===== src/rtl/hs32_fetch_pkg.sv =====
// Shared fetch-stage definitions: FSM state encodings and the prefetch queue entry layout.
// Pure types and constants; no latency or backpressure of its own.
package hs32_fetch_pkg;

    localparam int          XLEN    = 32;
    localparam logic [31:0] PC_STEP = 32'd4;

    typedef enum logic [1:0] {
        FS_IDLE  = 2'd0,
        FS_FETCH = 2'd1,
        FS_DRAIN = 2'd2
    } fetch_state_e;

    typedef struct packed {
        logic [XLEN-1:0] pc;
        logic [XLEN-1:0] inst;
    } qent_t;

endpackage


===== src/rtl/hs32_fetch_if.sv =====
// Fetch-stage bundle: exec redirect, memory arbiter read port and decode hand-off.
// Master is the fetch stage; slave is the surrounding pipeline and arbiter.
interface hs32_fetch_if;
    import hs32_fetch_pkg::*;

    logic [XLEN-1:0] newpc;
    logic            flush;
    logic [XLEN-1:0] addr;
    logic [XLEN-1:0] dtrm;
    logic            reqm;
    logic            rdym;
    logic            rw_mem;
    logic [XLEN-1:0] inst;
    logic [XLEN-1:0] inst_pc;
    logic            inst_valid;
    logic            inst_ready;

    modport master (
        input  newpc, flush, dtrm, rdym, inst_ready,
        output addr, reqm, rw_mem, inst, inst_pc, inst_valid
    );

    modport slave (
        output newpc, flush, dtrm, rdym, inst_ready,
        input  addr, reqm, rw_mem, inst, inst_pc, inst_valid
    );
endinterface


===== src/rtl/hs32_fetch_q.sv =====
// Synchronous prefetch FIFO with combinational head; push+pop allowed when full.
// clear wins over push and pop; producer must never push into a full queue without a pop.
module hs32_fetch_q #(
    parameter int WIDTH = 64,
    parameter int DEPTH = 2
) (
    input  logic                       clk,
    input  logic                       reset,
    input  logic                       push_i,
    input  logic                       pop_i,
    input  logic                       clear_i,
    input  logic [WIDTH-1:0]           wdat_i,
    output logic [WIDTH-1:0]           rdat_o,
    output logic                       full_o,
    output logic                       empty_o,
    output logic [$clog2(DEPTH):0]     count_o
);
    localparam int AW = $clog2(DEPTH);
    localparam int CW = AW + 1;

    logic [WIDTH-1:0] mem_q [DEPTH];
    logic [AW-1:0]    rd_ptr_q;
    logic [AW-1:0]    wr_ptr_q;
    logic [CW-1:0]    count_q;

    always_ff @(posedge clk) begin
        if (reset || clear_i) begin
            rd_ptr_q <= '0;
            wr_ptr_q <= '0;
            count_q  <= '0;
        end else begin
            if (push_i) wr_ptr_q <= wr_ptr_q + 1'b1;
            if (pop_i)  rd_ptr_q <= rd_ptr_q + 1'b1;
            count_q <= count_q + CW'(push_i) - CW'(pop_i);
        end
    end

    // Pointer wrap relies on DEPTH being a power of two.
    always_ff @(posedge clk) begin
        if (push_i && !clear_i) mem_q[wr_ptr_q] <= wdat_i;
    end

    always_ff @(posedge clk) begin
        if (!reset && !clear_i) begin
            assert (!(push_i && full_o && !pop_i))
                else $error("hs32_fetch_q: push into full queue");
        end
    end

    assign rdat_o  = mem_q[rd_ptr_q];
    assign full_o  = (count_q == CW'(DEPTH));
    assign empty_o = (count_q == '0);
    assign count_o = count_q;
endmodule


===== src/rtl/hs32_fetch.sv =====
// Instruction fetch: sequential reads at PC into a prefetch queue, redirect on flush.
// Word visible to decode the cycle after completion; requests stop while the queue is full.
module hs32_fetch
    import hs32_fetch_pkg::*;
#(
    parameter logic [31:0] RESET_PC = 32'h0,
    parameter int          QDEPTH   = 2
) (
    input logic           clk,
    input logic           reset,
    hs32_fetch_if.master  bus
);
    localparam int CW = $clog2(QDEPTH) + 1;

    fetch_state_e    state_q, state_d;
    logic [XLEN-1:0] pc_q, pc_d;
    logic [XLEN-1:0] addr_q, addr_d;

    logic            q_push, q_pop, q_clear;
    logic            q_full, q_empty;
    logic [CW-1:0]   q_count;
    logic [CW-1:0]   cnt_after;
    qent_t           q_wdat, q_rdat;

    assign q_pop     = !q_empty && bus.inst_ready;
    assign cnt_after = q_count + CW'(1) - CW'(q_pop);
    assign q_wdat    = '{pc: pc_q, inst: bus.dtrm};

    always_comb begin
        state_d = state_q;
        pc_d    = pc_q;
        q_push  = 1'b0;
        q_clear = 1'b0;
        case (state_q)
            FS_IDLE: begin
                if (bus.flush) begin
                    pc_d    = bus.newpc;
                    q_clear = 1'b1;
                end else if (!q_full) begin
                    state_d = FS_FETCH;
                end
            end
            FS_FETCH: begin
                if (bus.rdym) begin
                    if (bus.flush) begin
                        pc_d    = bus.newpc;
                        q_clear = 1'b1;
                        state_d = FS_IDLE;
                    end else begin
                        q_push  = 1'b1;
                        pc_d    = pc_q + PC_STEP;
                        state_d = (cnt_after < CW'(QDEPTH)) ? FS_FETCH : FS_IDLE;
                    end
                end else if (bus.flush) begin
                    // The arbiter cannot abort; wait out the stale word in DRAIN.
                    pc_d    = bus.newpc;
                    q_clear = 1'b1;
                    state_d = FS_DRAIN;
                end
            end
            FS_DRAIN: begin
                if (bus.flush) begin
                    pc_d    = bus.newpc;
                    q_clear = 1'b1;
                end
                if (bus.rdym) state_d = FS_IDLE;
            end
            default: state_d = FS_IDLE;
        endcase
    end

    // The request address may only move when no request is outstanding.
    assign addr_d = (!bus.reqm || bus.rdym) ? pc_d : addr_q;

    always_ff @(posedge clk) begin
        if (reset) begin
            state_q <= FS_IDLE;
            pc_q    <= RESET_PC;
            addr_q  <= RESET_PC;
        end else begin
            state_q <= state_d;
            pc_q    <= pc_d;
            addr_q  <= addr_d;
        end
    end

    hs32_fetch_q #(
        .WIDTH ($bits(qent_t)),
        .DEPTH (QDEPTH)
    ) u_q (
        .clk     (clk),
        .reset   (reset),
        .push_i  (q_push),
        .pop_i   (q_pop),
        .clear_i (q_clear),
        .wdat_i  (q_wdat),
        .rdat_o  (q_rdat),
        .full_o  (q_full),
        .empty_o (q_empty),
        .count_o (q_count)
    );

    assign bus.addr       = addr_q;
    assign bus.reqm       = (state_q != FS_IDLE);
    assign bus.rw_mem     = 1'b0;
    assign bus.inst       = q_rdat.inst;
    assign bus.inst_pc    = q_rdat.pc;
    assign bus.inst_valid = !q_empty;
endmodule


===== src/flat_wrapper.sv =====
// flat-port wrapper written by rule: the top's interface ports become plain ports
module hs32_fetch_flat import hs32_fetch_pkg::*;
#(
    parameter logic [31:0] RESET_PC = 32'h0,
    parameter int          QDEPTH   = 2
)
  (clk, reset, bus_newpc, bus_flush, bus_dtrm, bus_rdym, bus_inst_ready, bus_addr, bus_reqm, bus_rw_mem, bus_inst, bus_inst_pc, bus_inst_valid);
  hs32_fetch_if bus_i ();
  input logic clk;
  input logic reset;
  input wire logic [$bits(bus_i.newpc)-1:0] bus_newpc;
  input wire logic [$bits(bus_i.flush)-1:0] bus_flush;
  input wire logic [$bits(bus_i.dtrm)-1:0] bus_dtrm;
  input wire logic [$bits(bus_i.rdym)-1:0] bus_rdym;
  input wire logic [$bits(bus_i.inst_ready)-1:0] bus_inst_ready;
  output wire logic [$bits(bus_i.addr)-1:0] bus_addr;
  output wire logic [$bits(bus_i.reqm)-1:0] bus_reqm;
  output wire logic [$bits(bus_i.rw_mem)-1:0] bus_rw_mem;
  output wire logic [$bits(bus_i.inst)-1:0] bus_inst;
  output wire logic [$bits(bus_i.inst_pc)-1:0] bus_inst_pc;
  output wire logic [$bits(bus_i.inst_valid)-1:0] bus_inst_valid;
  assign bus_i.newpc = bus_newpc;
  assign bus_i.flush = bus_flush;
  assign bus_i.dtrm = bus_dtrm;
  assign bus_i.rdym = bus_rdym;
  assign bus_i.inst_ready = bus_inst_ready;
  assign bus_addr = bus_i.addr;
  assign bus_reqm = bus_i.reqm;
  assign bus_rw_mem = bus_i.rw_mem;
  assign bus_inst = bus_i.inst;
  assign bus_inst_pc = bus_i.inst_pc;
  assign bus_inst_valid = bus_i.inst_valid;
  hs32_fetch #(.RESET_PC(RESET_PC), .QDEPTH(QDEPTH)) u_core (.clk(clk), .reset(reset), .bus(bus_i));
endmodule

===== config.mk =====
export PLATFORM = asap7
export DESIGN_NAME = hs32_fetch_flat
export DESIGN_NICKNAME = d
export VERILOG_FILES = /design/src/rtl/hs32_fetch_pkg.sv /design/src/rtl/hs32_fetch_if.sv /design/src/rtl/hs32_fetch_q.sv /design/src/rtl/hs32_fetch.sv /design/src/flat_wrapper.sv
export SDC_FILE = /design/constraint.sdc
export NUM_CORES = 1
export LEC_CHECK = 0
export BUFFER_PORTS_ARGS = -buffer_cell BUFx2_ASAP7_75t_R
export CORE_ASPECT_RATIO = 1.75
export CORE_UTILIZATION = 64
export CORNER = WC
export CTS_BUF_LIST = BUFx4_ASAP7_75t_R BUFx8_ASAP7_75t_R
export DETAILED_ROUTE_END_ITERATION = 8
export GPL_TIMING_DRIVEN = 0
export PLACE_DENSITY = 0.95
export SYNTH_ARGS = -nofsm -noshare
export SYNTH_HDL_FRONTEND = slang
export SYNTH_HIERARCHICAL = 1
export SYNTH_MINIMUM_KEEP_SIZE = 0
export SYNTH_SLANG_ARGS = --single-unit

===== constraint.sdc =====
# times in ps, capacitances in fF
create_clock -name clk -period 790 [get_ports clk]
set_input_delay 79 -clock clk [delete_from_list [all_inputs] [get_ports clk]]
set_output_delay 79 -clock clk [all_outputs]
set_load 0.5 [all_outputs]

===== asap7_excerpts/config.mk =====
# Some lines of asap7/config.mk
# The design's config.mk overrides what is set with ?=.
export DONT_USE_CELLS          = *x1p*_ASAP7* *xp*_ASAP7*
export DONT_USE_CELLS          += SDF* ICG*
export IO_PLACER_H             ?= M4
export IO_PLACER_V             ?= M5
export PLACE_DENSITY ?= 0.60
export MIN_ROUTING_LAYER       ?= M2
export MIN_CLK_ROUTING_LAYER   ?= M4
export MAX_ROUTING_LAYER       ?= M7

===== asap7_excerpts/tech.lef =====
# Some lines of asap7/lef/asap7_tech_1x_201209.lef
LAYER M1
  TYPE ROUTING ;
  DIRECTION VERTICAL ;
  PITCH 0.036 ;
  WIDTH 0.018 ;
END M1
LAYER M2
  TYPE ROUTING ;
  DIRECTION HORIZONTAL ;
  WIDTH 0.018 ;
  PITCH 0.045 0.036 ;
END M2
LAYER M3
  TYPE ROUTING ;
  DIRECTION VERTICAL ;
  PITCH 0.036 ;
  WIDTH 0.018 ;
END M3
LAYER M4
  TYPE ROUTING ;
  DIRECTION HORIZONTAL ;
  PITCH 0.048 ;
  WIDTH 0.024 ;
END M4
LAYER M5
  TYPE ROUTING ;
  DIRECTION VERTICAL ;
  PITCH 0.048 ;
  WIDTH 0.024 ;
END M5
LAYER M6
  TYPE ROUTING ;
  DIRECTION HORIZONTAL ;
  PITCH 0.064 ;
  WIDTH 0.032 ;
END M6
LAYER M7
  TYPE ROUTING ;
  DIRECTION VERTICAL ;
  PITCH 0.064 ;
  WIDTH 0.032 ;
  TYPE ROUTING ;
  DIRECTION VERTICAL ;
END M7
# Some lines of asap7/lef/asap7sc7p5t_28_R_1x_220121a.lef
SITE asap7sc7p5t
  CLASS CORE ;
  SIZE 0.054 BY 0.270 ;
END asap7sc7p5t

===== asap7_excerpts/setRC.tcl =====
# Some lines of asap7/setRC.tcl
# Resistance in kohm and capacitance in fF, per um of wire. Final timing uses extracted values instead.
set_layer_rc -layer M2 -resistance 4.62311E-02 -capacitance 1.84542E-01
set_layer_rc -layer M3 -resistance 3.63251E-02 -capacitance 1.53955E-01
set_layer_rc -layer M4 -resistance 2.03083E-02 -capacitance 1.89434E-01
set_layer_rc -layer M5 -resistance 1.93005E-02 -capacitance 1.71593E-01
set_layer_rc -layer M6 -resistance 1.18619E-02 -capacitance 1.76146E-01
set_layer_rc -layer M7 -resistance 1.25311E-02 -capacitance 1.47030E-01
set_wire_rc -signal -resistance 3.23151E-02 -capacitance 1.73323E-01
set_wire_rc -clock -resistance 5.13971E-02 -capacitance 1.44549E-01

===== asap7_excerpts/cells.lib =====
/* Excerpt of the cell library that the flow read, with its values unchanged. It holds, for a
   selection of cell families, the type with the most instances after synthesis (run 1). Some cells
   of the worst setup path after layout (run 1) are included. Some of that path's arcs have their
   delay table, with only the index points near the path's slews and loads. Units and nominal
   conditions, the same in each file, are given once. Everything else is left out. */
/* asap7/lib/NLDM/asap7sc7p5t_AO_RVT_SS_nldm_211120.lib.gz */
library (asap7sc7p5t_AO_RVT_SS_nldm_211120) {
  delay_model : table_lookup;
  capacitive_load_unit (1,ff);
  leakage_power_unit : "1pW";
  time_unit : "1ps";
  voltage_unit : "1V";
  nom_temperature : 100;
  nom_voltage : 0.63;
  operating_conditions (PVT_0P63V_100C) {
    process : 1;
    temperature : 100;
    voltage : 0.63;
  }
  lu_table_template (delay_template_7x7_x1) {
    variable_1 : input_net_transition;
    variable_2 : total_output_net_capacitance;
  }
  cell (AO21x2_ASAP7_75t_R) {
    area : 0.10206;
    leakage_power () {
      value : 2239.41;
    }
    pin (Y) {
      direction : output;
      function : "(A1 * A2) + (B)";
      timing () {
        related_pin : "A2";
        timing_sense : positive_unate;
        timing_type : combinational;
        cell_rise (delay_template_7x7_x1) {
          index_1 ("20, 40, 80");
          index_2 ("1.44, 2.88");
          values ( \
            "34.1196, 39.844", \
            "40.4318, 46.1308", \
            "50.1129, 56.0026" \
          );
        }
      }
    }
    pin (A1) {
      direction : input;
      capacitance : 0.514953;
    }
    pin (A2) {
      direction : input;
      capacitance : 0.529686;
    }
    pin (B) {
      direction : input;
      capacitance : 0.530288;
    }
  }
}
/* asap7/lib/NLDM/asap7sc7p5t_INVBUF_RVT_SS_nldm_220122.lib.gz */
library (asap7sc7p5t_INVBUF_RVT_SS_nldm_211120) {
  lu_table_template (delay_template_7x7_x1) {
    variable_1 : input_net_transition;
    variable_2 : total_output_net_capacitance;
  }
  cell (BUFx2_ASAP7_75t_R) {
    area : 0.0729;
    pin (Y) {
      direction : output;
      function : "A";
      timing () {
        related_pin : "A";
        timing_sense : positive_unate;
        timing_type : combinational;
        cell_rise (delay_template_7x7_x1) {
          index_1 ("10, 20, 40, 80");
          index_2 ("2.88, 5.76, 11.52, 23.04");
          values ( \
            "31.6256, 41.1868, 59.9505, 96.839", \
            "35.1704, 44.8399, 63.53, 100.531", \
            "41.9959, 51.6744, 70.2806, 107.291", \
            "52.3365, 62.1418, 80.8792, 117.768" \
          );
        }
      }
    }
    pin (A) {
      direction : input;
      capacitance : 0.5065;
    }
  }
  cell (BUFx3_ASAP7_75t_R) {
    area : 0.08748;
    pin (Y) {
      direction : output;
      function : "A";
      timing () {
        related_pin : "A";
        timing_sense : positive_unate;
        timing_type : combinational;
        cell_rise (delay_template_7x7_x1) {
          index_1 ("20, 40, 80");
          index_2 ("2.88, 5.76, 11.52, 23.04");
          values ( \
            "30.8771, 37.5719, 50.2205, 75.0318", \
            "37.6256, 44.2903, 56.9299, 81.7746", \
            "47.4832, 54.324, 67.0602, 91.8163" \
          );
        }
      }
    }
    pin (A) {
      direction : input;
      capacitance : 0.587707;
    }
  }
  cell (INVx1_ASAP7_75t_R) {
    area : 0.04374;
    leakage_power () {
      value : 707.158;
    }
    pin (Y) {
      direction : output;
      function : "!A";
      timing () {
        related_pin : "A";
        timing_sense : negative_unate;
        timing_type : combinational;
        cell_rise (delay_template_7x7_x1) {
          index_1 ("20, 40");
          index_2 ("11.52, 23.04");
          values ( \
            "84.4857, 158.116", \
            "92.0173, 165.379" \
          );
        }
      }
    }
    pin (A) {
      direction : input;
      capacitance : 0.578766;
    }
  }
}
/* asap7/lib/NLDM/asap7sc7p5t_SEQ_RVT_SS_nldm_220123.lib */
library (asap7sc7p5t_SEQ_RVT_SS_nldm_220123) {
  lu_table_template (delay_template_7x7) {
    variable_1 : input_net_transition;
    variable_2 : total_output_net_capacitance;
  }
  cell (DFFHQNx1_ASAP7_75t_R) {
    area : 0.2916;
    leakage_power () {
      value : 3148.24;
    }
    pin (QN) {
      direction : output;
      function : "IQN";
      timing () {
        related_pin : "CLK";
        timing_sense : non_unate;
        timing_type : rising_edge;
        cell_rise (delay_template_7x7) {
          index_1 ("20, 40");
          index_2 ("0.72, 1.44");
          values ( \
            "74.3807, 82.0118", \
            "81.1795, 88.81" \
          );
        }
      }
    }
    pin (CLK) {
      direction : input;
      capacitance : 0.446638;
    }
    pin (D) {
      direction : input;
      capacitance : 0.524726;
    }
    ff (IQN,IQNN) {
      clocked_on : "CLK";
      next_state : "!D";
    }
  }
}
/* asap7/lib/NLDM/asap7sc7p5t_SIMPLE_RVT_SS_nldm_211120.lib.gz */
library (asap7sc7p5t_SIMPLE_RVT_SS_nldm_211120) {
  lu_table_template (delay_template_7x7_x1) {
    variable_1 : input_net_transition;
    variable_2 : total_output_net_capacitance;
  }
  cell (AND3x4_ASAP7_75t_R) {
    area : 0.20412;
    pin (Y) {
      direction : output;
      function : "(A * B * C)";
      timing () {
        related_pin : "B";
        timing_sense : positive_unate;
        timing_type : combinational;
        cell_rise (delay_template_7x7_x1) {
          index_1 ("80, 160, 320");
          index_2 ("2.88, 5.76");
          values ( \
            "57.2116, 63.9026", \
            "69.4889, 76.3755", \
            "85.3764, 92.832" \
          );
        }
      }
    }
    pin (A) {
      direction : input;
      capacitance : 0.929651;
    }
    pin (B) {
      direction : input;
      capacitance : 0.88764;
    }
    pin (C) {
      direction : input;
      capacitance : 0.919501;
    }
  }
  cell (NOR2x2_ASAP7_75t_R) {
    area : 0.1458;
    leakage_power () {
      value : 2705.06;
    }
    pin (Y) {
      direction : output;
      function : "(!A * !B)";
    }
    pin (A) {
      direction : input;
      capacitance : 1.81013;
    }
    pin (B) {
      direction : input;
      capacitance : 1.92722;
    }
  }
  cell (OR4x2_ASAP7_75t_R) {
    area : 0.11664;
    pin (Y) {
      direction : output;
      function : "(A) + (B) + (C) + (D)";
      timing () {
        related_pin : "A";
        timing_sense : positive_unate;
        timing_type : combinational;
        cell_fall (delay_template_7x7_x1) {
          index_1 ("40, 80");
          index_2 ("1.44, 2.88");
          values ( \
            "70.7894, 78.1117", \
            "81.7239, 89.0132" \
          );
        }
      }
    }
    pin (A) {
      direction : input;
      capacitance : 0.552405;
    }
    pin (B) {
      direction : input;
      capacitance : 0.507768;
    }
    pin (C) {
      direction : input;
      capacitance : 0.505396;
    }
    pin (D) {
      direction : input;
      capacitance : 0.523285;
    }
  }
}

# Word-level counts from Yosys, hierarchy flattened
# Memories as Yosys holds them, arrays and structs flattened. A register that Yosys moved wholly into a read port is not among the register bits.
# Index checks and enable logic that the tools add are counted.
[op_classes] add_sub_neg=7 order_cmp=1 eq_ne=7 muxes=21 n_reduce_logical=13
[op_table] op="32-bit 2-to-1 mux" count=3
[op_table] op="32-bit case mux with 2 select lines" count=1
[op_table] op="32-bit by 3-bit adder with 32-bit output, second input constant" count=1
[op_table] op="2-bit 2-to-1 mux" count=6
[op_table] op="1-bit 2-to-1 mux" count=10
[op_table] op="2-bit != test, second input constant" count=3
[op_table] op="2-bit case mux with 3 select lines" count=1
[op_table] op="2-bit equality test, second input constant" count=2
[op_table] op="2-bit zero test" count=2
[op_table] op="4-bit AND reduction" count=1
[op_table] op="2-bit by 1-bit subtractor with 2-bit output" count=2
[op_table] op="1-bit zero test" count=3
[op_table] op="3-bit != test, second input constant" count=1
[op_table] op="3-bit OR reduction" count=1
[op_table] op="1-bit adder, second input constant" count=2
[op_table] op="2-bit by 1-bit adder with 2-bit output" count=1
[op_table] op="2-bit by 1-bit adder with 2-bit output, second input constant" count=1
[op_table] op="2-bit by 1-bit equality test with 1-bit output, second input constant" count=1
[op_table] op="1-bit logical AND" count=2
[op_table] op="1-bit logical OR" count=2
[op_table] op="2-bit less-than comparator, second input constant" count=1
[op_table] op="2-bit nonzero test" count=1
[op_table] op="2-bit OR reduction" count=1
[word_totals] register_bits=70 ram_bits=128 input_bits=69 word_cells=56 memories=1
[memory_table] name="u_core.u_q.mem_q" words=2 word_bits=64 rd=1 rd_ports_with_merged_regs=1 write_ports=1 line="hs32_fetch_q.sv:21" text="logic [WIDTH-1:0] mem_q [DEPTH];"

# Depth between registers and ports, before layout
# Gate-level depths: netlist (run 1).
[logic_depth] word_depth=9 mapped_depth=10 ltp_nobuf=7

# Cells and area by module
# Netlist (run 1), hierarchy kept.
[by_module_without_submodules] module="hs32_fetch_q" n_inst=1 cells_each=647 area_per_inst_um2=91.912 seq_area_each_um2=38.783
[by_module_without_submodules] module="hs32_fetch" n_inst=1 cells_each=538 area_per_inst_um2=64.502 seq_area_each_um2=19.246

# Worst setup path before layout (run 1)
# Ideal clock, no wire load.
[synth_timing] path_kind="register -> register" from="reg u_core.state_q[1]" to="mem u_core.u_q.mem_q[1][43]" arrival_time_ps=477.8 required_ps=761.7 path_slack_ps=283.9 stages_incl_launch_ff=9 path_buffers=3 path_cell_list="DFFHQNx1 -> BUFx2 -> INVx1 -> OR4x2 -> INVx1 -> AND3x4 -> BUFx4f -> BUFx3 -> AO21x2"
[synth_lines] element="start, declared" line="hs32_fetch.sv:15" text="fetch_state_e state_q, state_d;"
[synth_lines] element="start signal, assigned" line="hs32_fetch.sv:81" text="state_q <= state_d;"
[synth_lines] element="2-bit by 1-bit equality test with 1-bit output" line="hs32_fetch.sv:34" text="case (state_q)"
[synth_lines] element="1-bit 2-to-1 mux" line="hs32_fetch.sv:34"
[synth_lines] element="net u_core.q_push" line="hs32_fetch.sv:19" text="logic q_push, q_pop, q_clear;"
[synth_lines] element="1-bit logical AND" line="hs32_fetch_q.sv:40" text="if (push_i && !clear_i) mem_q[wr_ptr_q] <= wdat_i;"
[synth_lines] element="1-bit 2-to-1 mux" line="hs32_fetch_q.sv:40"
[synth_lines] element="1-bit 2-to-1 mux (not written as such)" line="hs32_fetch_q.sv:40"
[synth_lines] element="end, declared" line="hs32_fetch_q.sv:21"
# The timed path passes the listed nets, and every way through them passes these cells.

# Worst setup path in the final report (run 1)
[layout_timing] from="reg u_core.state_q[1]" to="mem u_core.u_q.mem_q[1][45]"
# Same word-level chain as after synthesis.

# Use of the excerpt's cells after synthesis (run 1)
[synth_cell_usage] cell="DFFHQNx1" count=199 area_um2=58.028
[synth_cell_usage] cell="INVx1" count=148 area_um2=6.474
[synth_cell_usage] cell="NOR2x2" count=100 area_um2=14.580
[synth_cell_usage] cell="AO21x2" count=100 area_um2=10.206
[synth_cell_usage] cell="BUFx2" count=51 area_um2=3.718
[synth_cell_usage] cell="BUFx3" count=12 area_um2=1.050
[synth_cell_usage] cell="OR4x2" count=5 area_um2=0.583
[synth_cell_usage] cell="AND3x4" count=2 area_um2=0.408
[synth_cell_usage] cell="other types (39)" count=568 area_um2=61.367
[synth_cell_usage] cell="total" count=1185 area_um2=156.414

# Worst setup path after layout (run 1), arc by arc
# With extracted wires. A load is pins plus wire; the timer also models wire resistance, so a delay can differ from the table's value at that load.
[layout_path_start] path_kind="register -> register" launch_clock_arrival_ps=119.9
[layout_path_arcs] cell="DFFHQNx1" pins="CLK -> QN" edge_in_out="rise -> rise" input_wire_delay_ps=0.0 in_slew_ps=29.8 fanout=1 output_load_fF=0.61 cell_delay_ps=76.5 t_out_ps=196.5
[layout_path_arcs] cell="BUFx2" pins="A -> Y" edge_in_out="rise -> rise" input_wire_delay_ps=0.0 in_slew_ps=25.7 fanout=10 output_load_fF=7.68 cell_delay_ps=52.8 t_out_ps=249.3
[layout_path_arcs] cell="INVx1" pins="A -> Y" edge_in_out="rise -> fall" input_wire_delay_ps=0.7 in_slew_ps=62.2 fanout=7 output_load_fF=5.16 cell_delay_ps=51.0 t_out_ps=300.9
[layout_path_arcs] cell="OR4x2" pins="A -> Y" edge_in_out="fall -> fall" input_wire_delay_ps=0.2 in_slew_ps=65.1 fanout=2 output_load_fF=1.63 cell_delay_ps=78.6 t_out_ps=379.7
[layout_path_arcs] cell="INVx1" pins="A -> Y" edge_in_out="fall -> rise" input_wire_delay_ps=0.1 in_slew_ps=28.8 fanout=12 output_load_fF=11.89 cell_delay_ps=88.9 t_out_ps=468.7
[layout_path_arcs] cell="AND3x4" pins="B -> Y" edge_in_out="rise -> rise" input_wire_delay_ps=2.0 in_slew_ps=181.7 fanout=2 output_load_fF=3.58 cell_delay_ps=73.1 t_out_ps=543.9
[layout_path_arcs] cell="BUFx4f" pins="A -> Y" edge_in_out="rise -> rise" input_wire_delay_ps=0.6 in_slew_ps=29.1 fanout=10 output_load_fF=11.76 cell_delay_ps=44.7 t_out_ps=589.2
[layout_path_arcs] cell="BUFx3" pins="A -> Y" edge_in_out="rise -> rise" input_wire_delay_ps=0.4 in_slew_ps=51.5 fanout=10 output_load_fF=7.49 cell_delay_ps=50.4 t_out_ps=640.1
[layout_path_arcs] cell="AO21x2" pins="A2 -> Y" edge_in_out="rise -> rise" input_wire_delay_ps=1.5 in_slew_ps=43.8 fanout=1 output_load_fF=0.70 cell_delay_ps=38.4 t_out_ps=680.0
[layout_capture] arrival_time_ps=680.1 required_ps=888.2 path_slack_ps=208.1

==> results.md, run 1 <==
* Placed cells at 1,503
* Synth Instances at 1,185
* Worst R2R Path Depth at 8
* WL M2 at 1020 um
* Synthesized cell area at 156 sq um
* GPL Wtd Cong at 0.586
* Clk_skew at 8.65 ps
* Post-route ant nets at 0
* Yosys Warn Count at 34
* #FFs+latches synth at 199
* Top Family by Delay on Critical Path: buffers and inverters
* Slew Limit Fails at 0
* Status: completed
* Tcrit/Tclk final at 73.7%
* WP depth at 8
* H-tree depth at 4
* M3 WL post-DR at 1820 um
* CP max stage delay at 89 ps
* CTS tree: built
* Fill count at 1,146
* Reg2Reg Setup Slack at 208 ps
* Post-DP HPWL at 2590 um
* Die height at 22.7 um
* FF-to-FF End: u_core/u_q/mem_q[1][45]$_DFFE_PP_
* Total Die Area at 313 sq um
* F_max at 1720 MHz
* Final instance area at 180 sq um
* Worst slew margin at 43.2%
* CTS sink count at 199
* Drt total wl at 3300 um
* IO Port Bufs at 166
* Largest net degree at the start of global routing at 17
* Initial drt markers at 247
* Setup_tns at 0 ps
* DRC viols at 0
* Placed Area at 173 sq um
* Reg-to-Reg Start: u_core/state_q[1]$_SDFFE_PP0P_
* Hold Violations, Final at 0
* Slew @ Worst Pin at 182 ps
* Core Area at 242 sq um
* Layout net count at 1,472
* Initial DRT Pass Iterations at 5
* Max-Cap Viols at 0
* Required @ worst endpoint at 888 ps
* Setup crit start kind: flip-flop
* Vias at 10,900
* Crit path buf inv count at 5
* Post-CTS sizing at 0
* Largest cells by area after synthesis: DFFHQNx1 (37%), NOR2x2 (9.3%), AO21x2 (6.5%), OA21x2 (6.3%), NAND2x1 (4.5%)
* Crit end category: flip-flop
* Synth Area per Inst at 0.132 sq um
* Post-layout util at 74.4%
* Dominant cell by count in the synthesized netlist: DFFHQNx1
* Clock slew at reported path FFs at 30 ps
* Via density at 6.95
* Crit path cell chain: BUFx2 > INVx1 > OR4x2 > INVx1 > AND3x4 > BUFx4f > BUFx3 > AO21x2
* Slowest cell on crit path: INVx1
* Async set-reset flop share out of synthesis at 0%
* Seq/Total Area, Yosys at 37.1%
* Routed WL per cell at 2.10 um
* First-pass GRT wire length at 5150 um
* I/O pin total at 168
* Sequential cell area at 58.0 sq um
* Share of cells above drive strength 1 at 52.0%
* Layout area overhead at 14.9%
* Post-Layout Cell Count at 1,568
* Hold Path Cell Cnt at 4
* Worst skew pair latency at 121 ps
* Root buffer cell: BUFx4
* DR WL M4 at 304 um
* Initial core utilization at 64.8%
* Synth top area share at 37.1%
* Worst hold endpoint: u_core/pc_q[3]$_SDFF_PP0_
* Top cell by count, worst path: INVx1
* Rows at 76
* # diodes at 0
* Synth Flop Type: DFFHQNx1
* CP Data Arrival Time at 680 ps
* Crit Path Class: reg -> reg
* Total CTS buffers at 17
* Total global routing overflow at 0
* Total Routing Usage GR at 12.9%
* Period minus WS final at 582 ps
* Area leader, netlist: DFFHQNx1
* Hold crit path type: in -> reg
* Max VDD drop at 0.00174 V
* Post-synth cell types at 47
* Commonest cells in the netlist: DFFHQNx1 (199), INVx1 (148), AO21x2 (100), NOR2x2 (100), OA21x2 (97)
* Syn nets at 1,254
* Hold Path Origin: bus_newpc[3]
* Longest Clk Path Bufs at 2
* CP max FO at 12
* Finish-stage setup viols at 0
* Area of the multi-input gates at 81.3 sq um
* Leak pwr at 2270 nW
* Vias in the first global route at 10,700
* RSZ-0062 raised after global routing: false
* # Post-CTS Setup Buffers at 0
* Die width at 13.8 um
* PwrDens at 3610 nW/um^2
## sequential cells by signal (all words and copies together), names as in the netlist, named ones only
name                 count
u_core/u_q/mem_q       128
u_core/bus.addr         32
u_core/pc_q             32
u_core/state_q           2
u_core/u_q/count_o       2
u_core/u_q/rd_ptr_q      1
u_core/u_q/wr_ptr_q      1
## power breakdown
group / leakage, nW / total, W / switching [W] / internal [W]
registers: 609 / 0.000317 / 0.0000321 / 0.000284
logic: 1580 / 0.000179 / 0.0000620 / 0.000116
clock network: 78.9 / 0.000152 / 0.0000809 / 0.0000711
total: 2270 / 0.000648 / 0.000175 / 0.000471
## cells in the final DEF (no fill, tap or decap), types with 33 or more instances in the layout
cell type	count
AND2x2	33
AO21x1	64
AO21x2	100
BUFx2	250
DFFHQNx1	199
INVx1	148
NAND2x1	81
NOR2x1	60
NOR2x2	100
OA21x2	97
## metal layers
metal | part of all wire [%] | track usage (%)
M7 | 0 | 0
M6 | 0 | 0
M5 | 4.7 | 4.35
M4 | 9.2 | 3.73
M3 | 55 | 30.6
M2 | 31 | 23.6
## final cells by class
cell class	instances	area share, %
tap	152	2.47
timing repair buffer	199	8.07
clock inverter	10	0.495
buffer	92	5.84
tie	1	0.0243
multi-input combinational	744	45.2
inverter	149	3.63
sequential	199	32.3
clock buffer	22	1.94
## worst min-delay path: cells and delay by family
kind,cells,cell delay (ps)
and+or+nand+nor,2,42
buffers and inverters,2,33
## worst max path at each step
stage / slack [ps] / end / startpoint
5_1_grt: 197 / u_core/u_q/mem_q[1][43]$_DFFE_PP_ / u_core/state_q[1]$_SDFFE_PP0P_
6_report: 208 / u_core/u_q/mem_q[1][45]$_DFFE_PP_ / u_core/state_q[1]$_SDFFE_PP0P_
3_5_place_dp: 203 / u_core/u_q/mem_q[1][49]$_DFFE_PP_ / bus_rdym
2_1_floorplan: 284 / u_core/u_q/mem_q[1][43]$_DFFE_PP_ / u_core/state_q[1]$_SDFFE_PP0P_
3_3_place_gp: 204 / u_core/u_q/mem_q[0][32]$_DFFE_PP_ / bus_rdym
4_1_cts: 215 / u_core/u_q/mem_q[1][49]$_DFFE_PP_ / u_core/state_q[1]$_SDFFE_PP0P_
## kinds of logic after synthesis
| group | after synthesis | synth area share, % |
|---|---|---|
| simple gates | 386 | 26.3 |
| flops | 199 | 37.1 |
| compound gates | 350 | 24.9 |
| other cells | 1 | 0.0280 |
| xor+xnor | 8 | 0.830 |
| buf+inv | 241 | 10.9 |
## what timing repair did
item	CTS	global route
endpoints found under the setup margin	0	0
hold buffers	33	0
hold endpoints to repair	65	0
## stage by stage
stage	hold slack [ps]	worst slack, ps	total power, W
final	9.14	208	0.000648
after global routing	1.15	197	0.000666
after CTS	4.24	215	0.000649
after detailed placement	88.4	203	0.000502
after global placement	85.7	204	0.000498
after floorplan	82.6	284	0.000453
Power figures use the tool's default switching activity.
==> run 2, diff against run 1 <==
Settings changed: CORE_UTILIZATION 64 to 60, PLACE_DENSITY 0.95 to 0.9.
Clock period 790 ps to 580 ps, I/O delays scaled along.
==> results.md, run 2 (synthesis gave the netlist of run 1 again) <==
* Switching part of the total power at 27.1%
* Via density at 6.91
* Crit Path Class: reg -> reg
* Total Routing Usage GR at 12.6%
* IO Port Bufs at 166
* Worst R2R Path Depth at 8
* Total CTS buffers at 17
* F_max at 1840 MHz
* First-pass GRT wire length at 5230 um
* Slowest cell on crit path: OR4x2
* CP Data Arrival Time at 644 ps
* Hold Violations, Final at 0
* Total Die Area at 332 sq um
* CTS sink count at 199
* I/O pin total at 168
* Worst Setup SP: u_core/state_q[1]$_SDFFE_PP0P_
* Die width at 14.2 um
* Final instance area at 183 sq um
* Share of cells above drive strength 1 at 53.4%
* Vias in the first global route at 10,700
* Initial core utilization at 61.1%
* Area of the multi-input gates at 81.3 sq um
* Finish-stage setup viols at 0
* CTS tree: built
* H-tree depth at 4
* Slew @ Worst Pin at 107 ps
* Placed Area at 173 sq um
* Die height at 23.4 um
* Total global routing overflow at 0
* Required @ worst endpoint at 680 ps
* Layout area overhead at 16.8%
* Status: completed
* Vias at 11,100
* Reg2Reg Setup Slack at 36 ps
* Internal at 0.000644 W
* Setup crit start kind: flip-flop
* Max reg flops at 128
* Leak pwr at 2310 nW
* Most flops, register: u_core/u_q/mem_q
* Logic pwr share at 27.9%
* Root buffer cell: BUFx4
* Drt total wl at 3410 um
* # Post-CTS Setup Buffers at 0
* # diodes at 0
* DRC viols at 0
* GPL Wtd Cong at 0.585
* Initial drt markers at 212
* RSZ-0062 raised after global routing: false
* Longest Clk Path Bufs at 2
* Initial DRT Pass Iterations at 4
* CP max stage delay at 82 ps
* Sw power at 0.000240 W
* Core Area at 256 sq um
* Worst skew pair latency at 121 ps
* Most frequent cells in the layout: BUFx2 (290), DFFHQNx1 (199), INVx1 (147)
* CP endpoint: u_core/u_q/mem_q[0][40]$_DFFE_PP_
* FF-to-FF End: u_core/u_q/mem_q[0][40]$_DFFE_PP_
* Reg-to-Reg Start: u_core/state_q[1]$_SDFFE_PP0P_
* Worst slew margin at 66.6%
* Period minus WS final at 544 ps
* Crit path cell chain: BUFx2 > INVx1 > OR4x2 > INVx2 > AND3x4 > BUFx4f > BUFx3 > AO21x2
* Commonest non-fill, non-tap cell in the layout: BUFx2
* Sequential cell area at 58.0 sq um
* Clock group share of total power at 23.3%
* Crit end category: flip-flop
* Hold crit path type: in -> reg
* Rows at 78
* CP max FO at 12
* Layout net count at 1,512
* Post-route ant nets at 0
* Clk_skew at 8.60 ps
* Slew Limit Fails at 0
* Sequential Power Share at 48.7%
* Setup_tns at 0 ps
* Post-Layout Cell Count at 1,612
* Placed cells at 1,507
* Max-Cap Viols at 0
* PwrDens at 4850 nW/um^2
* Post-DP HPWL at 2610 um
* Max VDD drop at 0.00230 V
* Largest net degree at the start of global routing at 17
* Tcrit/Tclk final at 93.8%
* Routed WL per cell at 2.11 um
* Clock slew at reported path FFs at 30 ps
* Fill count at 1,210
run 2: how the worst min path moves through the flow:
stage | startpoint | end | slack [ps] | cells after the start
3_3_place_gp | u_core/bus.addr[1]$_SDFFE_PP0P_ | u_core/bus.addr[1]$_SDFFE_PP0P_ | 86 | 1
2_1_floorplan | bus_rdym | u_core/state_q[1]$_SDFFE_PP0P_ | 68 | 2
3_5_place_dp | u_core/bus.addr[1]$_SDFFE_PP0P_ | u_core/bus.addr[1]$_SDFFE_PP0P_ | 87 | 1
4_1_cts | bus_newpc[2] | u_core/pc_q[2]$_SDFF_PP0_ | 2 | 4
5_1_grt | bus_newpc[2] | u_core/pc_q[2]$_SDFF_PP0_ | 0.1 | 4
6_report | bus_newpc[2] | u_core/pc_q[2]$_SDFF_PP0_ | 9 | 4
run 2: critical path, delay by kind of cell, from the launching register on:
family | cells | cell delay [ps]
AOI/OAI and AO/OA | 1 | 39
buffers and inverters | 5 | 256
DFF | 1 | 77
and+or+nand+nor | 2 | 143
run 2: through the flow:
stage | total power, W | hold slack (ps) | utilization, % | worst slack, ps
3_3_place_gp | 0.000678 | 85.6 | 67.6 | 5.29
5_1_grt | 0.000911 | 0.136 | 71.4 | 30.1
6_report | 0.000886 | 8.77 | 71.4 | 36.0
4_1_cts | 0.000886 | 1.75 | 71.4 | 45.2
3_5_place_dp | 0.000683 | 87.3 | 67.6 | 2.05
2_1_floorplan | 0.000616 | 68.2 | - | 73.9
run 2: per-layer routing:
metal  track usage, %  vias up  wire length, um
M7                  0        -                0
M6                  0        0                0
M5               3.94        0              145
M4               3.88      131              310
M3               29.7      731             1900
M2               23.3     5871             1050
M1                  -     4399                -
run 2: layout make-up:
cell class / count / share of cell area (%)
clock inverter: 11 / 0.495
tap: 156 / 2.49
buffer: 92 / 5.74
tie: 1 / 0.0239
inverter: 149 / 3.58
multi-input combinational: 744 / 44.5
timing repair buffer: 239 / 9.53
sequential: 199 / 31.8
clock buffer: 21 / 1.89
run 2: repair_timing:
item	4_1_cts	5_1_grt
endpoints found under the setup margin	20	0
gates resized for setup	1	0
hold buffers	72	1
hold endpoints to repair	74	2
run 2: power groups by stage:
| stage | registers (W) | logic (W) | clock network (W) |
|---|---|---|---|
| global placement | 0.000441 | 0.000237 | 0 |
| global route | 0.000434 | 0.000259 | 0.000218 |
| floorplan | 0.000438 | 0.000178 | 0 |
| detailed placement | 0.000443 | 0.000240 | 0 |
| finish | 0.000432 | 0.000247 | 0.000207 |
| CTS | 0.000431 | 0.000247 | 0.000208 |
==> run 3, diff against run 2 <==
Settings changed: CORE_UTILIZATION 60 to 59, CTS_BUF_LIST BUFx4_ASAP7_75t_R BUFx8_ASAP7_75t_R to default, PLACE_DENSITY 0.9 to 0.89.
==> results.md, run 3 (synthesis gave the netlist of run 1 again) <==
* PwrDens at 5640 nW/um^2
* Worst skew pair latency at 117 ps
* Period minus WS final at 540 ps
* WP depth at 8
* # diodes at 0
* Core Area at 261 sq um
* M3 WL post-DR at 1840 um
* IO Port Bufs at 166
* Total global routing overflow at 0
* Setup_tns at 0 ps
* Max reg flops at 128
* Worst R2R Path Depth at 8
* Finish-stage setup viols at 0
* CP max stage delay at 82 ps
* Commonest non-fill, non-tap cell in the layout: BUFx2
* GPL Wtd Cong at 0.579
* Total Routing Usage GR at 11.9%
* Initial DRT Pass Iterations at 4
* Hold Violations, Final at 0
* Largest net degree at the start of global routing at 17
* DR WL M4 at 279 um
* CTS tree: built
* Slew @ Worst Pin at 114 ps
* Crit Path Class: reg -> reg
* Clk_skew at 11.0 ps
* Required @ worst endpoint at 673 ps
* CTS sink count at 199
* Share of cells above drive strength 1 at 52.1%
* Max-Cap Viols at 0
* First-pass GRT wire length at 5060 um
* F_max at 1850 MHz
* Most frequent cells in the layout: BUFx2 (255), DFFHQNx1 (199), INVx1 (147)
* Die height at 23.5 um
* Slowest cell on crit path: OR4x2
* Total CTS buffers at 17
* Total chip power at 0.00104 W
* Layout area overhead at 17.7%
* Total Die Area at 337 sq um
* Rows at 79
* Hold crit path type: in -> reg
* Initial drt markers at 260
* Crit path buf inv count at 5
* Initial core utilization at 59.8%
* Drt total wl at 3320 um
* Hold Path Cell Cnt at 3
* Die width at 14.3 um
* Max VDD drop at 0.00316 V
* Vias at 10,800
* CP max FO at 12
* Clock slew at reported path FFs at 20 ps
* Post-route ant nets at 0
* WL M2 at 1080 um
* I/O pin total at 168
* Leak pwr at 2370 nW
* Longest Clk Path Bufs at 2
* RSZ-0062 raised after global routing: false
* H-tree depth at 4
* Layout net count at 1,475
* Setup crit start kind: flip-flop
* Top Family by Delay on Critical Path: buffers and inverters
* Status: completed
* Crit path cell chain: BUFx2 > INVx1 > OR4x2 > INVx2 > AND3x4 > BUFx4f > BUFx3 > AO21x2
* Routed WL per cell at 2.11 um
* Post-DP HPWL at 2580 um
* Via density at 6.86
* Root buffer cell: BUFx8
* Most flops, register: u_core/u_q/mem_q
* Worst slew margin at 64.4%
* DRC viols at 0
* Tcrit/Tclk final at 93.1%
* # Post-CTS Setup Buffers at 0
* Crit end category: flip-flop
* Vias in the first global route at 10,200
* CP Data Arrival Time at 633 ps
* Slew Limit Fails at 0
-- run 3: changes by cell type in the layout (fill, tap and decap cells not counted), moves of 3 or more --
| cell | before | now |
|---|---|---|
| BUFx8 | 18 | 1 |
| BUFx4 | 4 | 1 |
| BUFx16f | 0 | 16 |
| BUFx2 | 290 | 255 |
| BUFx24 | 0 | 5 |
| INVx4 | 3 | 0 |
| INVx2 | 5 | 2 |
-- run 3: final timing paths --
path	to	slack, ps	start
setup reg to reg	u_core/u_q/mem_q[0][31]$_DFFE_PP_	40	u_core/state_q[1]$_SDFFE_PP0P_
hold reg to reg	u_core/bus.addr[0]$_SDFFE_PP0P_	86	u_core/bus.addr[0]$_SDFFE_PP0P_
hold / removal	u_core/state_q[1]$_SDFFE_PP0P_	6	bus_rdym
setup / recovery	u_core/u_q/mem_q[0][31]$_DFFE_PP_	40	u_core/state_q[1]$_SDFFE_PP0P_
-- run 3: layer usage --
metal  vias up  global-route usage (%)  part of all wire [%]
M1        4323                       -                     -
M2        5715                    22.2                    32
M3         655                    27.9                    55
M4         113                    3.19                   8.4
M5           2                    3.83                   3.7
M6           0                       0                     0
M7           -                       0                     0
-- run 3: tightest hold or removal path, cell delays in order --
cell	delay (ps)
BUFx2	39
OR3x1	31
INVx1	10
-- run 3: area by class of cell --
cell class	instances	area, sq um
clock inverters	5	0.437
multi-input cells	744	81.3
fillers	1255	77.3
repair buffers	202	14.7
clock buffers	26	7.96
inverters	149	6.55
flip-flops and latches	199	58.0
well taps	158	4.61
tie cells	1	0.0437
plain buffers	92	10.5
-- run 3: what timing repair did --
action	in CTS	in global routing
hold buffers	36	0
setup endpoints to repair	3	0
endpoints found under the hold margin	67	0
resized for setup	1	0
-- run 3: power breakdown --
| part | internal [W] | total (W) | switching, W | leakage [nW] |
|---|---|---|---|---|
| Sequential | 0.000389 | 0.000433 | 0.0000431 | 609 |
| Combinational | 0.000158 | 0.000244 | 0.0000843 | 1580 |
| Clock | 0.000236 | 0.000361 | 0.000125 | 181 |
-- run 3: stage by stage --
| stage | std cells | worst slack, ps | cell area, sq um | hold WS [ps] | util [%] |
|---|---|---|---|---|---|
| 3_3_place_gp | 1509 | 6.85 | 173 | 85.8 | 66.2 |
| 3_5_place_dp | 1509 | 1.91 | 173 | 86.1 | 66.2 |
| 5_1_grt | 1576 | 29.8 | 184 | 1.05 | 70.4 |
| 6_report | 1576 | 39.9 | 184 | 5.77 | 70.4 |
| 2_1_floorplan | 1185 | 73.9 | 156 | 68.2 | - |
| 4_1_cts | 1576 | 49.0 | 184 | 0.486 | 70.4 |
